==> config.mk <==
export PLATFORM = ihp-sg13g2
export DESIGN_NAME = seg_scan_driver
export DESIGN_NICKNAME = d
export VERILOG_FILES = /design/src/rtl/seg_pkg.sv /design/src/rtl/hex_to_seg.sv /design/src/rtl/seg_scan_driver.sv
export SDC_FILE = /design/constraint.sdc
export NUM_CORES = 1
export LEC_CHECK = 0
export ABC_AREA = 0
export BUFFER_PORTS_ARGS = -buffer_cell sg13g2_buf_2
export CORE_MARGIN = 25
export CORE_UTILIZATION = 52
export CTS_CLUSTER_DIAMETER = 30
export DETAILED_ROUTE_END_ITERATION = 10
export HOLD_SLACK_MARGIN = 0.12
export PLACE_DENSITY = 0.8
export RECOVER_POWER = 100
export SLEW_MARGIN = 20
export SYNTH_ARGS = -nofsm -noshare
export SYNTH_HDL_FRONTEND = slang
export SYNTH_SLANG_ARGS = --single-unit
==> constraint.sdc <==
create_clock -name clk -period 2.7 [get_ports clk]
set_input_delay 0.54 -clock clk [delete_from_list [all_inputs] [get_ports clk]]
set_output_delay 0.54 -clock clk [all_outputs]
set_load 0.03 [all_outputs]
==> src/rtl/seg_pkg.sv <==
// -----------------------------------------------------------------------------
// seg_pkg
// Shared constants and types for the 7-segment scan path.
//   NUM_DIGITS : number of digits on the display
//   SEG_BLANK  : all segments off (active-low)
//   AN_OFF     : all anodes off (active-low)
//   HEX_SEG    : hex digit -> {g,f,e,d,c,b,a} pattern, active-low, index = nibble
//   state_e    : deghost FSM state (BLANK, DRIVE)
// -----------------------------------------------------------------------------
package seg_pkg;

    localparam int         NUM_DIGITS = 8;
    localparam logic [6:0] SEG_BLANK  = 7'h7F;
    localparam logic [7:0] AN_OFF     = 8'hFF;

    // Entry 15 (F) is written first, entry 0 last.
    localparam logic [15:0][6:0] HEX_SEG = {
        7'h0E, 7'h06, 7'h21, 7'h46,   // F E d C
        7'h03, 7'h08, 7'h10, 7'h00,   // b A 9 8
        7'h78, 7'h02, 7'h12, 7'h19,   // 7 6 5 4
        7'h30, 7'h24, 7'h79, 7'h40    // 3 2 1 0
    };

    typedef enum logic {
        BLANK = 1'b0,
        DRIVE = 1'b1
    } state_e;

endpackage

==> src/rtl/hex_to_seg.sv <==
// -----------------------------------------------------------------------------
// hex_to_seg
// Combinational hex nibble to active-low 7-segment pattern.
//   nibble_i [3:0] : hex digit
//   seg_o    [6:0] : {g,f,e,d,c,b,a}, 0 = segment lit
// -----------------------------------------------------------------------------
module hex_to_seg
    import seg_pkg::*;
(
    input  logic [3:0] nibble_i,
    output logic [6:0] seg_o
);

    assign seg_o = HEX_SEG[nibble_i];

endmodule

==> src/rtl/seg_scan_driver.sv <==
// -----------------------------------------------------------------------------
// seg_scan_driver
// Drives the active-low anode/segment pins of an 8-digit display from a
// rotating digit select. Every select change is followed by BLANK_CYCLES
// clocks with all anodes off (dead time against ghosting). The display value
// is double-buffered: loads go to a pending buffer that becomes active only on
// a frame boundary (select wrapping 7 -> 0), so a frame is never torn.
//
// Ports
//   clk, rst        : clock, asynchronous active-high reset
//   sel [2:0]       : digit select, 0 = rightmost digit
//   value_in [31:0] : eight hex nibbles, nibble i shown on digit i
//   dp_in [7:0]     : decimal points, bit i = 1 lights dp of digit i
//   load            : one-cycle strobe capturing value_in/dp_in into pending
//   an [7:0]        : anode enables, active-low (one-hot-low or all high)
//   seg [6:0]       : segments {g,f,e,d,c,b,a}, active-low
//   dp              : decimal point, active-low
//   frame_done      : one-cycle pulse on each select wrap 7 -> 0
//
// Build option
//   LEADING_ZERO_BLANK_EN : when defined, digits i>=1 whose nibbles 7..i are
//                           all zero show blank segments (anode and dp still
//                           driven). Undefined: every nibble is decoded.
// -----------------------------------------------------------------------------
module seg_scan_driver
    import seg_pkg::*;
#(
    parameter int BLANK_CYCLES = 4,
    parameter int CNT_W        = 8
) (
    input  logic        clk,
    input  logic        rst,
    input  logic [2:0]  sel,
    input  logic [31:0] value_in,
    input  logic [7:0]  dp_in,
    input  logic        load,
    output logic [7:0]  an,
    output logic [6:0]  seg,
    output logic        dp,
    output logic        frame_done
);

    // Load interface: load is a bare strobe with no back-pressure. Every cycle
    // it is high the pending buffer is overwritten, so the last load before a
    // frame boundary is the one that gets displayed.

    state_e            state_q;
    logic [CNT_W-1:0]  cnt_q;
    logic [2:0]        sel_q;
    logic [7:0]        an_q;
    logic [6:0]        seg_q;
    logic              dp_q;
    logic              frame_done_q;

    logic [31:0]       active_val_q;
    logic [7:0]        active_dp_q;
    logic [31:0]       pend_val_q;
    logic [7:0]        pend_dp_q;
    logic              pend_valid_q;

    logic              frame_boundary;
    logic [3:0]        cur_nibble;
    logic [6:0]        dec_seg;
    logic [7:0]        lz_blank;
    logic [6:0]        drive_seg_d;
    logic [7:0]        drive_an_d;
    logic              drive_dp_d;

    assign frame_boundary = (sel_q == 3'd7) && (sel == 3'd0);

    // ---------------- display path for the latched select -------------------
    assign cur_nibble = active_val_q[{sel_q, 2'b00} +: 4];

    hex_to_seg u_hex_to_seg (
        .nibble_i (cur_nibble),
        .seg_o    (dec_seg)
    );

`ifdef LEADING_ZERO_BLANK_EN
    logic zero_run;

    // Walk from the leftmost digit down; a digit is a leading zero while every
    // nibble at or above it is zero. Digit 0 is never blanked.
    always_comb begin
        lz_blank = '0;
        zero_run = 1'b1;
        for (int i = NUM_DIGITS - 1; i >= 1; i--) begin
            zero_run    = zero_run & (active_val_q[4*i +: 4] == 4'h0);
            lz_blank[i] = zero_run;
        end
    end
`else
    assign lz_blank = '0;
`endif

    assign drive_seg_d = lz_blank[sel_q] ? SEG_BLANK : dec_seg;
    assign drive_an_d  = ~(8'b1 << sel_q);
    assign drive_dp_d  = ~active_dp_q[sel_q];

    // ---------------- double buffer ------------------------------------------
    // On a boundary the swap reads the old pending contents; a coincident load
    // refills pending for the following frame.
    always_ff @(posedge clk or posedge rst) begin
        if (rst) begin
            active_val_q <= '0;
            active_dp_q  <= '0;
            pend_val_q   <= '0;
            pend_dp_q    <= '0;
            pend_valid_q <= 1'b0;
            frame_done_q <= 1'b0;
        end else begin
            frame_done_q <= frame_boundary;
            if (frame_boundary && pend_valid_q) begin
                active_val_q <= pend_val_q;
                active_dp_q  <= pend_dp_q;
            end
            if (load) begin
                pend_val_q   <= value_in;
                pend_dp_q    <= dp_in;
                pend_valid_q <= 1'b1;
            end else if (frame_boundary) begin
                pend_valid_q <= 1'b0;
            end
        end
    end

    // ---------------- deghost FSM --------------------------------------------
    // A select change always restarts the blank with cnt=1, so the anodes stay
    // off for the change edge plus BLANK_CYCLES-1 further edges. Out of reset
    // cnt starts at 0, giving one extra blank clock before the first drive.
    always_ff @(posedge clk or posedge rst) begin
        if (rst) begin
            state_q <= BLANK;
            cnt_q   <= '0;
            sel_q   <= 3'd0;
            an_q    <= AN_OFF;
            seg_q   <= SEG_BLANK;
            dp_q    <= 1'b1;
        end else if (sel != sel_q) begin
            sel_q   <= sel;
            state_q <= BLANK;
            cnt_q   <= CNT_W'(1);
            an_q    <= AN_OFF;
            seg_q   <= SEG_BLANK;
            dp_q    <= 1'b1;
        end else begin
            case (state_q)
                BLANK: begin
                    if (cnt_q == CNT_W'(BLANK_CYCLES)) begin
                        state_q <= DRIVE;
                        an_q    <= drive_an_d;
                        seg_q   <= drive_seg_d;
                        dp_q    <= drive_dp_d;
                    end else begin
                        cnt_q   <= cnt_q + CNT_W'(1);
                    end
                end
                DRIVE: begin
                    // Refresh every cycle so a frame swap shows without a
                    // select change.
                    an_q  <= drive_an_d;
                    seg_q <= drive_seg_d;
                    dp_q  <= drive_dp_d;
                end
                default: begin
                    state_q <= BLANK;
                end
            endcase
        end
    end

    assign an         = an_q;
    assign seg        = seg_q;
    assign dp         = dp_q;
    assign frame_done = frame_done_q;

endmodule

=== Word level (Yosys, flattened, before mapping) ===
Memory sizes are Yosys's and may differ from the RTL's.
Cells that the tools add are included.

* Memory bits (read-only): 120
* Memories: 2
* Word-level logic and storage cells: 55
* Output and inout port bits: 17
* Bits in registers: 110

{| class="wikitable"
|+ Memory list
! memory !! words !! bits a word !! read ports !! clocked after Yosys merged registers in !! wr ports !! line !! RTL
|-
| (no name shown) || 16 || 7 || 1 || 0 || 0 || hex_to_seg.sv:14 || <nowiki>assign seg_o = HEX_SEG[nibble_i];</nowiki>
|-
| (no name shown) || 8 || 1 || 1 || 0 || 0 || seg_scan_driver.sv:96 || <nowiki>assign drive_seg_d = lz_blank[sel_q] ? SEG_BLANK : dec_seg;</nowiki>
|}

* Reduce and logical (&&, ||, !) cells: 5
* Multiplexer cells: 22
* $add $sub $neg: 1
* Shift-type cells: 2
* Equality and inequality tests: 6
* Bitwise logic cells: 3
* $lt $le $gt $ge: 2

{| class="wikitable"
|+ Operators with widths
! kind !! number
|-
| 8-bit 2-to-1 mux || 5
|-
| 32-bit by 6-bit indexed part select with 4-bit output || 1
|-
| 7-bit 2-to-1 mux || 4
|-
| 8-bit one-hot mux with 2 select lines || 1
|-
| 7-bit one-hot mux with 2 select lines || 1
|-
| 1-bit 2-to-1 mux || 9
|-
| 8-bit by 1-bit adder with 8-bit output (second input constant) || 1
|-
| 8-bit by 3-bit equality test with 1-bit output (second input constant) || 1
|-
| 8-bit NOT || 1
|-
| 1-bit by 3-bit left shift with 8-bit output (first input constant) || 1
|-
| 4-bit by 5-bit less-than comparator with 1-bit output (second input constant) || 1
|-
| 3-bit by 4-bit less-than comparator with 1-bit output (second input constant) || 1
|-
| 1-bit binary-select mux with 3-bit select || 1
|-
| 3-bit equality test (second input constant) || 1
|-
| 3-bit zero test || 1
|-
| 3-bit inequality test || 1
|-
| 3-bit inequality test (second input constant) || 1
|-
| 1-bit logical AND || 2
|-
| 2-bit by 1-bit inequality test with 1-bit output (second input constant) || 1
|-
| 2-bit inequality test (second input constant) || 1
|-
| 1-bit NOT || 2
|-
| 1-bit one-hot mux with 2 select lines || 1
|-
| 2-bit AND reduction || 1
|-
| 2-bit nonzero test || 1
|}

=== Logic depth before layout (Yosys ltp) ===
* Depth in word-level cells: 7
* Depth in mapped cells: 10
* Mapped depth without buffers: 7

=== Hierarchy ===
Synthesis repeated with hierarchy kept, for this count alone.

* Cells, all modules: 396
* Area, all modules: 9220.6 um^2

{| class="wikitable"
|+ Modules (own cells, without submodules)
! module !! area an instance (um^2) !! cells an instance !! sequential area each (um^2) !! times used
|-
| seg_scan_driver || 8778.0 || 359 || 5388.8 || 1
|-
| hex_to_seg || 442.6 || 37 || 0.0 || 1
|}

=== Worst setup path after synthesis ===
Ideal clock, no wire load.

* Path type: in2reg
* Start: in sel[1]
* End: reg seg_q[4], in the netlist seg[4]
* Slack: 1396 ps
* Buffers on the path: 1
* Stages on the path: 7
* Data required time: 2583 ps
* Data arrival time: 1187 ps
* Path through: xnor2_1 nand3_1 buf_2 nand2b_1 a21oi_1 nor2b_1 a21o_1

* Longest elaborated chain between the ends: 2
* Elaborated cells between the ends (all ways): 3

{| class="wikitable"
|+ RTL lines
! element !! line !! RTL
|-
| start, declared || seg_scan_driver.sv:33 || <nowiki>input logic [2:0] sel,</nowiki>
|-
| 3-bit inequality test * || seg_scan_driver.sv:139 || <nowiki>end else if (sel != sel_q) begin</nowiki>
|-
| 3-bit inequality test (no source line) / 7-bit 2-to-1 mux (equally long branches) || -- ||
|-
| end signal, assigned || seg_scan_driver.sv:152 || <nowiki>seg_q <= drive_seg_d;</nowiki>
|-
| end signal, assigned || seg_scan_driver.sv:162 || <nowiki>seg_q <= drive_seg_d;</nowiki>
|-
| end, declared || seg_scan_driver.sv:51 || <nowiki>logic [6:0] seg_q;</nowiki>
|}

Every way passes the cells marked *; elsewhere a longest branch is shown, timed or not.
A chain may end at the register's enable or synchronous reset.

=== Worst setup path in the final report ===
* Start: reg sel_q[1]
* End: reg seg_q[5], in the netlist seg[5]

* Longest elaborated chain between the ends: 7
* Elaborated cells between the ends (all ways): 11

{| class="wikitable"
|+ RTL lines
! element !! line !! RTL
|-
| start, declared || seg_scan_driver.sv:49 || <nowiki>logic [2:0] sel_q;</nowiki>
|-
| start signal, assigned || seg_scan_driver.sv:140 || <nowiki>sel_q <= sel;</nowiki>
|-
| 32-bit by 6-bit indexed part select with 4-bit output || seg_scan_driver.sv:72 || <nowiki>assign cur_nibble = active_val_q[{sel_q, 2'b00} +: 4];</nowiki>
|-
| memory 16 x 7 bit || -- ||
|-
| 7-bit 2-to-1 mux (implied by the code) || hex_to_seg.sv:14 ||
|-
| 7-bit 2-to-1 mux || seg_scan_driver.sv:96 ||
|-
| 7-bit 2-to-1 mux || seg_scan_driver.sv:149 || <nowiki>if (cnt_q == CNT_W'(BLANK_CYCLES)) begin</nowiki>
|-
| 7-bit one-hot mux with 2 select lines || seg_scan_driver.sv:147 || <nowiki>case (state_q)</nowiki>
|-
| 7-bit 2-to-1 mux || seg_scan_driver.sv:139 ||
|}

Several ways; a longest one is shown, not always the timed one. The select of a mux whose other input is x is not followed.

==> impl_metrics.yaml <==
power:
  p_leak_nw: 495.8
  seqPwrFrac: 0.690
  fin_total_pwr_mw: 3.614
  pwr-share-clk: 0.223
  internal_power_mw: 3.051
  combPwrFrac: 0.087
  vdd_drop_max_v: 0.001818
  power_switching_mw: 0.5625
  p_sw_frac: 0.1556
  p_per_area_nw_per_um2: 366.7
logic_synthesis:
  yosys.cell_types.count: 31
  ys.flop_type: "dfrbpq_1"
  synth_top_area_frac: 0.5993
  yosys.area.top_type: "dfrbpq_1"
  synth.most_common_cell: "dfrbpq_1"
  synth_nets: 439
  synth_common_cells: "dfrbpq_1 (110), mux2_1 (86), inv_1 (23), nor2_1 (21)"
  synth_area_um2: 8992
  ys_seq_area_frac: 0.5993
  synth.area.top_cells: "dfrbpq_1 (60%), mux2_1 (17%), mux4_1 (2.5%)"
  ys_ff_latch: 110
  synthCells: 393
  yosysWarningCount: 1
  synth_area_per_cell_um2: 22.88
critical_path:
  crit_chain: "buf_1 -> buf_1 -> nand2b_1 -> o21ai_1 -> o21ai_1 -> nand2_1 -> o21ai_1 -> a221oi_1 -> a21o_1"
  cp.arrival_ns: 2.03
  cp_top_family: "compound AO/OA/AOI/OAI gates"
  max_stage_delay_ns: 0.26
  crit_start: "sel_q[1]$_DFFE_PP0P_"
  critPathMaxFanout: 8
  cp_slowest_cell: "dfrbpq_1"
  path_class: "reg -> reg"
  cp_common_cell: "o21ai_1"
  start_kind: "flop"
  r2r-start: "sel_q[1]$_DFFE_PP0P_"
  crit_path_end_kind: "flop"
  crit_buf_inv: 2
  crit_required_ns: 2.92
grt:
  grt_max_degree: 17
  grt_pass1_vias: 3334
  grt_first_pass_wirelength_um: 21980
  overflow: 0
  antenna_found_initial: 0
  grt.total_usage: 0.05757
floorplan:
  initial_core_util: 0.5339
  io_pins: 63
  die_w_um: 181.5
  die_h_um: 181.5
  coreArea_um2: 16840
  die-area_um2: 32940
  rows: 34
  tap_cells: 0
run_status:
  violations: "fanout limit"
  status: "complete, but fails checks"
clock_tree:
  cts_hold_buffers: 0
  cts_made_buffers: 17
  cts_max_level: 4
  cts_tree: "done"
  path_clk_slew_ns: 0.04
  cts_root_buffer: "buf_4"
  clock_path_buffers: 2
  clock-sinks: 110
  cts-resized-gates: 0
  insertion_delay_ns: 0.34
  cts_setup_buffers: 0
layout:
  fin_cells: 489
  antennaDiodeCount: 0
  drive_above_1_share: 0.1227
  fin_util: 0.5853
  final_nets: 535
  areaGrowthSynthToFinish_pct: 9.625
timing:
  setup_viol: 0
  worst_slew_margin_rel: 0.8916
  rsz0062_at_grt: "false"
  tightest_slew_ns: 0.2719
  report.final.hold_viol_count: 0
  finalClockSkew_ns: 0.01134
  finalCritPeriodShare: 0.6729
  drv_slew: 0
  max_freq_mhz: 550.4
  tns_ns: 0
  finalCriticalPeriod_ns: 1.817
  holdWs_ns: 0.2859
  drv_fanout: 1
placement:
  dpl.hpwl_um: 10730
  routabilityCongestion: 0.4921
  dp.cells: 470
  port_buffers: 62
hold_path:
  hp-class: "reg -> reg"
  min-delay-start: "seg[0]$_DFFE_PP1P_"
routing:
  ant_nets: 0
  wl_per_cell_um: 27.84
  firstDrtPassIters: 4
  vias: 3059
  vias_per_cell: 6.256
  drt_iter0_markers: 192
  wl_um: 13610
  route.detailed.drc: 0
run:
  drv_cap: 0
-- final timing paths --
check / to / slack, ns / depth (start not counted)
setup / recovery: seg[5]$_DFFE_PP1P_ / 0.88 / 9
hold / removal: seg[0]$_DFFE_PP1P_ / 0.29 / 2
setup reg to reg: seg[5]$_DFFE_PP1P_ / 0.88 / 9
hold reg to reg: seg[0]$_DFFE_PP1P_ / 0.29 / 2
max in group asynchronous: active_val_q[7]$_DFFE_PP0P_ / 1.36 / 5
min in group asynchronous: pend_dp_q[1]$_DFFE_PP0P_ / 0.57 / 2
-- stage by stage --
step	cell area (µm²)	setup slack, ns
2_1_floorplan	8992	0.06355
3_3_place_gp	9517	1.041
3_5_place_dp	9517	0.9577
4_1_cts	9919	0.9445
5_1_grt	9858	0.6544
6_report	9858	0.8832
-- sequential cells by signal, indices dropped and copies added (netlist names) --
name          flops
active_dp_q       8
active_val_q     32
an                8
cnt_q             8
dp                1
frame_done        1
pend_dp_q         8
pend_val_q       32
pend_valid_q      1
seg               7
sel_q             3
state_q           1
-- layout make-up --
| type | instances | area (µm²) |
|---|---|---|
| clock buffer | 17 | 391.9 |
| clock inverter | 2 | 10.89 |
| fill | 854 | 6984 |
| inverter | 25 | 137.9 |
| multi-input combinational | 232 | 3106 |
| sequential | 110 | 5389 |
| timing repair buffer | 103 | 821.9 |
-- worst reg2reg max path: cells and delay by family (launching register included) --
| kind | cells | stage delay, ns |
|---|---|---|
| AND/OR/NAND/NOR | 2 | 0.35 |
| flip-flops | 1 | 0.26 |
| AO/OA/AOI/OAI | 5 | 0.63 |
| buffers and inverters | 2 | 0.45 |
-- power groups by stage --
stage               registers [mW]  logic [mW]  clock network (mW)
floorplan                     2.49       0.262                   0
global placement              2.52       0.302                   0
CTS                           2.50       0.315               0.824
detailed placement            2.52       0.312                   0
global route                  2.51       0.345               0.882
finish                        2.49       0.313               0.806
-- layer usage --
layer,global-route usage,wire length [µm],up-vias
Metal5,0,0,-
Metal4,0,171,0
Metal3,0.09302,6099,36
Metal2,0.1427,7341,1390
Metal1,-,-,1633
-- logic make-up after synthesis --
logic type / synth area share
simple gates: 0.08475
xor+xnor: 0.01937
flops: 0.5993
buf+inv: 0.05327
mux: 0.1990
compound gates: 0.04439
-- cell usage in the layout, fill, tap and decap left out, types with 2 or more instances in the layout --
master and count:
nand2b_1 12, xnor2_1 11, nand3_1 11, mux4_1 6, o21ai_1 16, and2_1 2, nor2b_1 4, inv_1 26
nand2_1 20, nand3b_1 3, nor4_1 4, nor3_1 5, buf_8 16, nor2_1 21, buf_1 62, dfrbpq_1 110
mux2_1 86, a21oi_1 18, buf_2 41, a21o_1 4, nand4_1 3
Power figures use the tool's default switching activity.
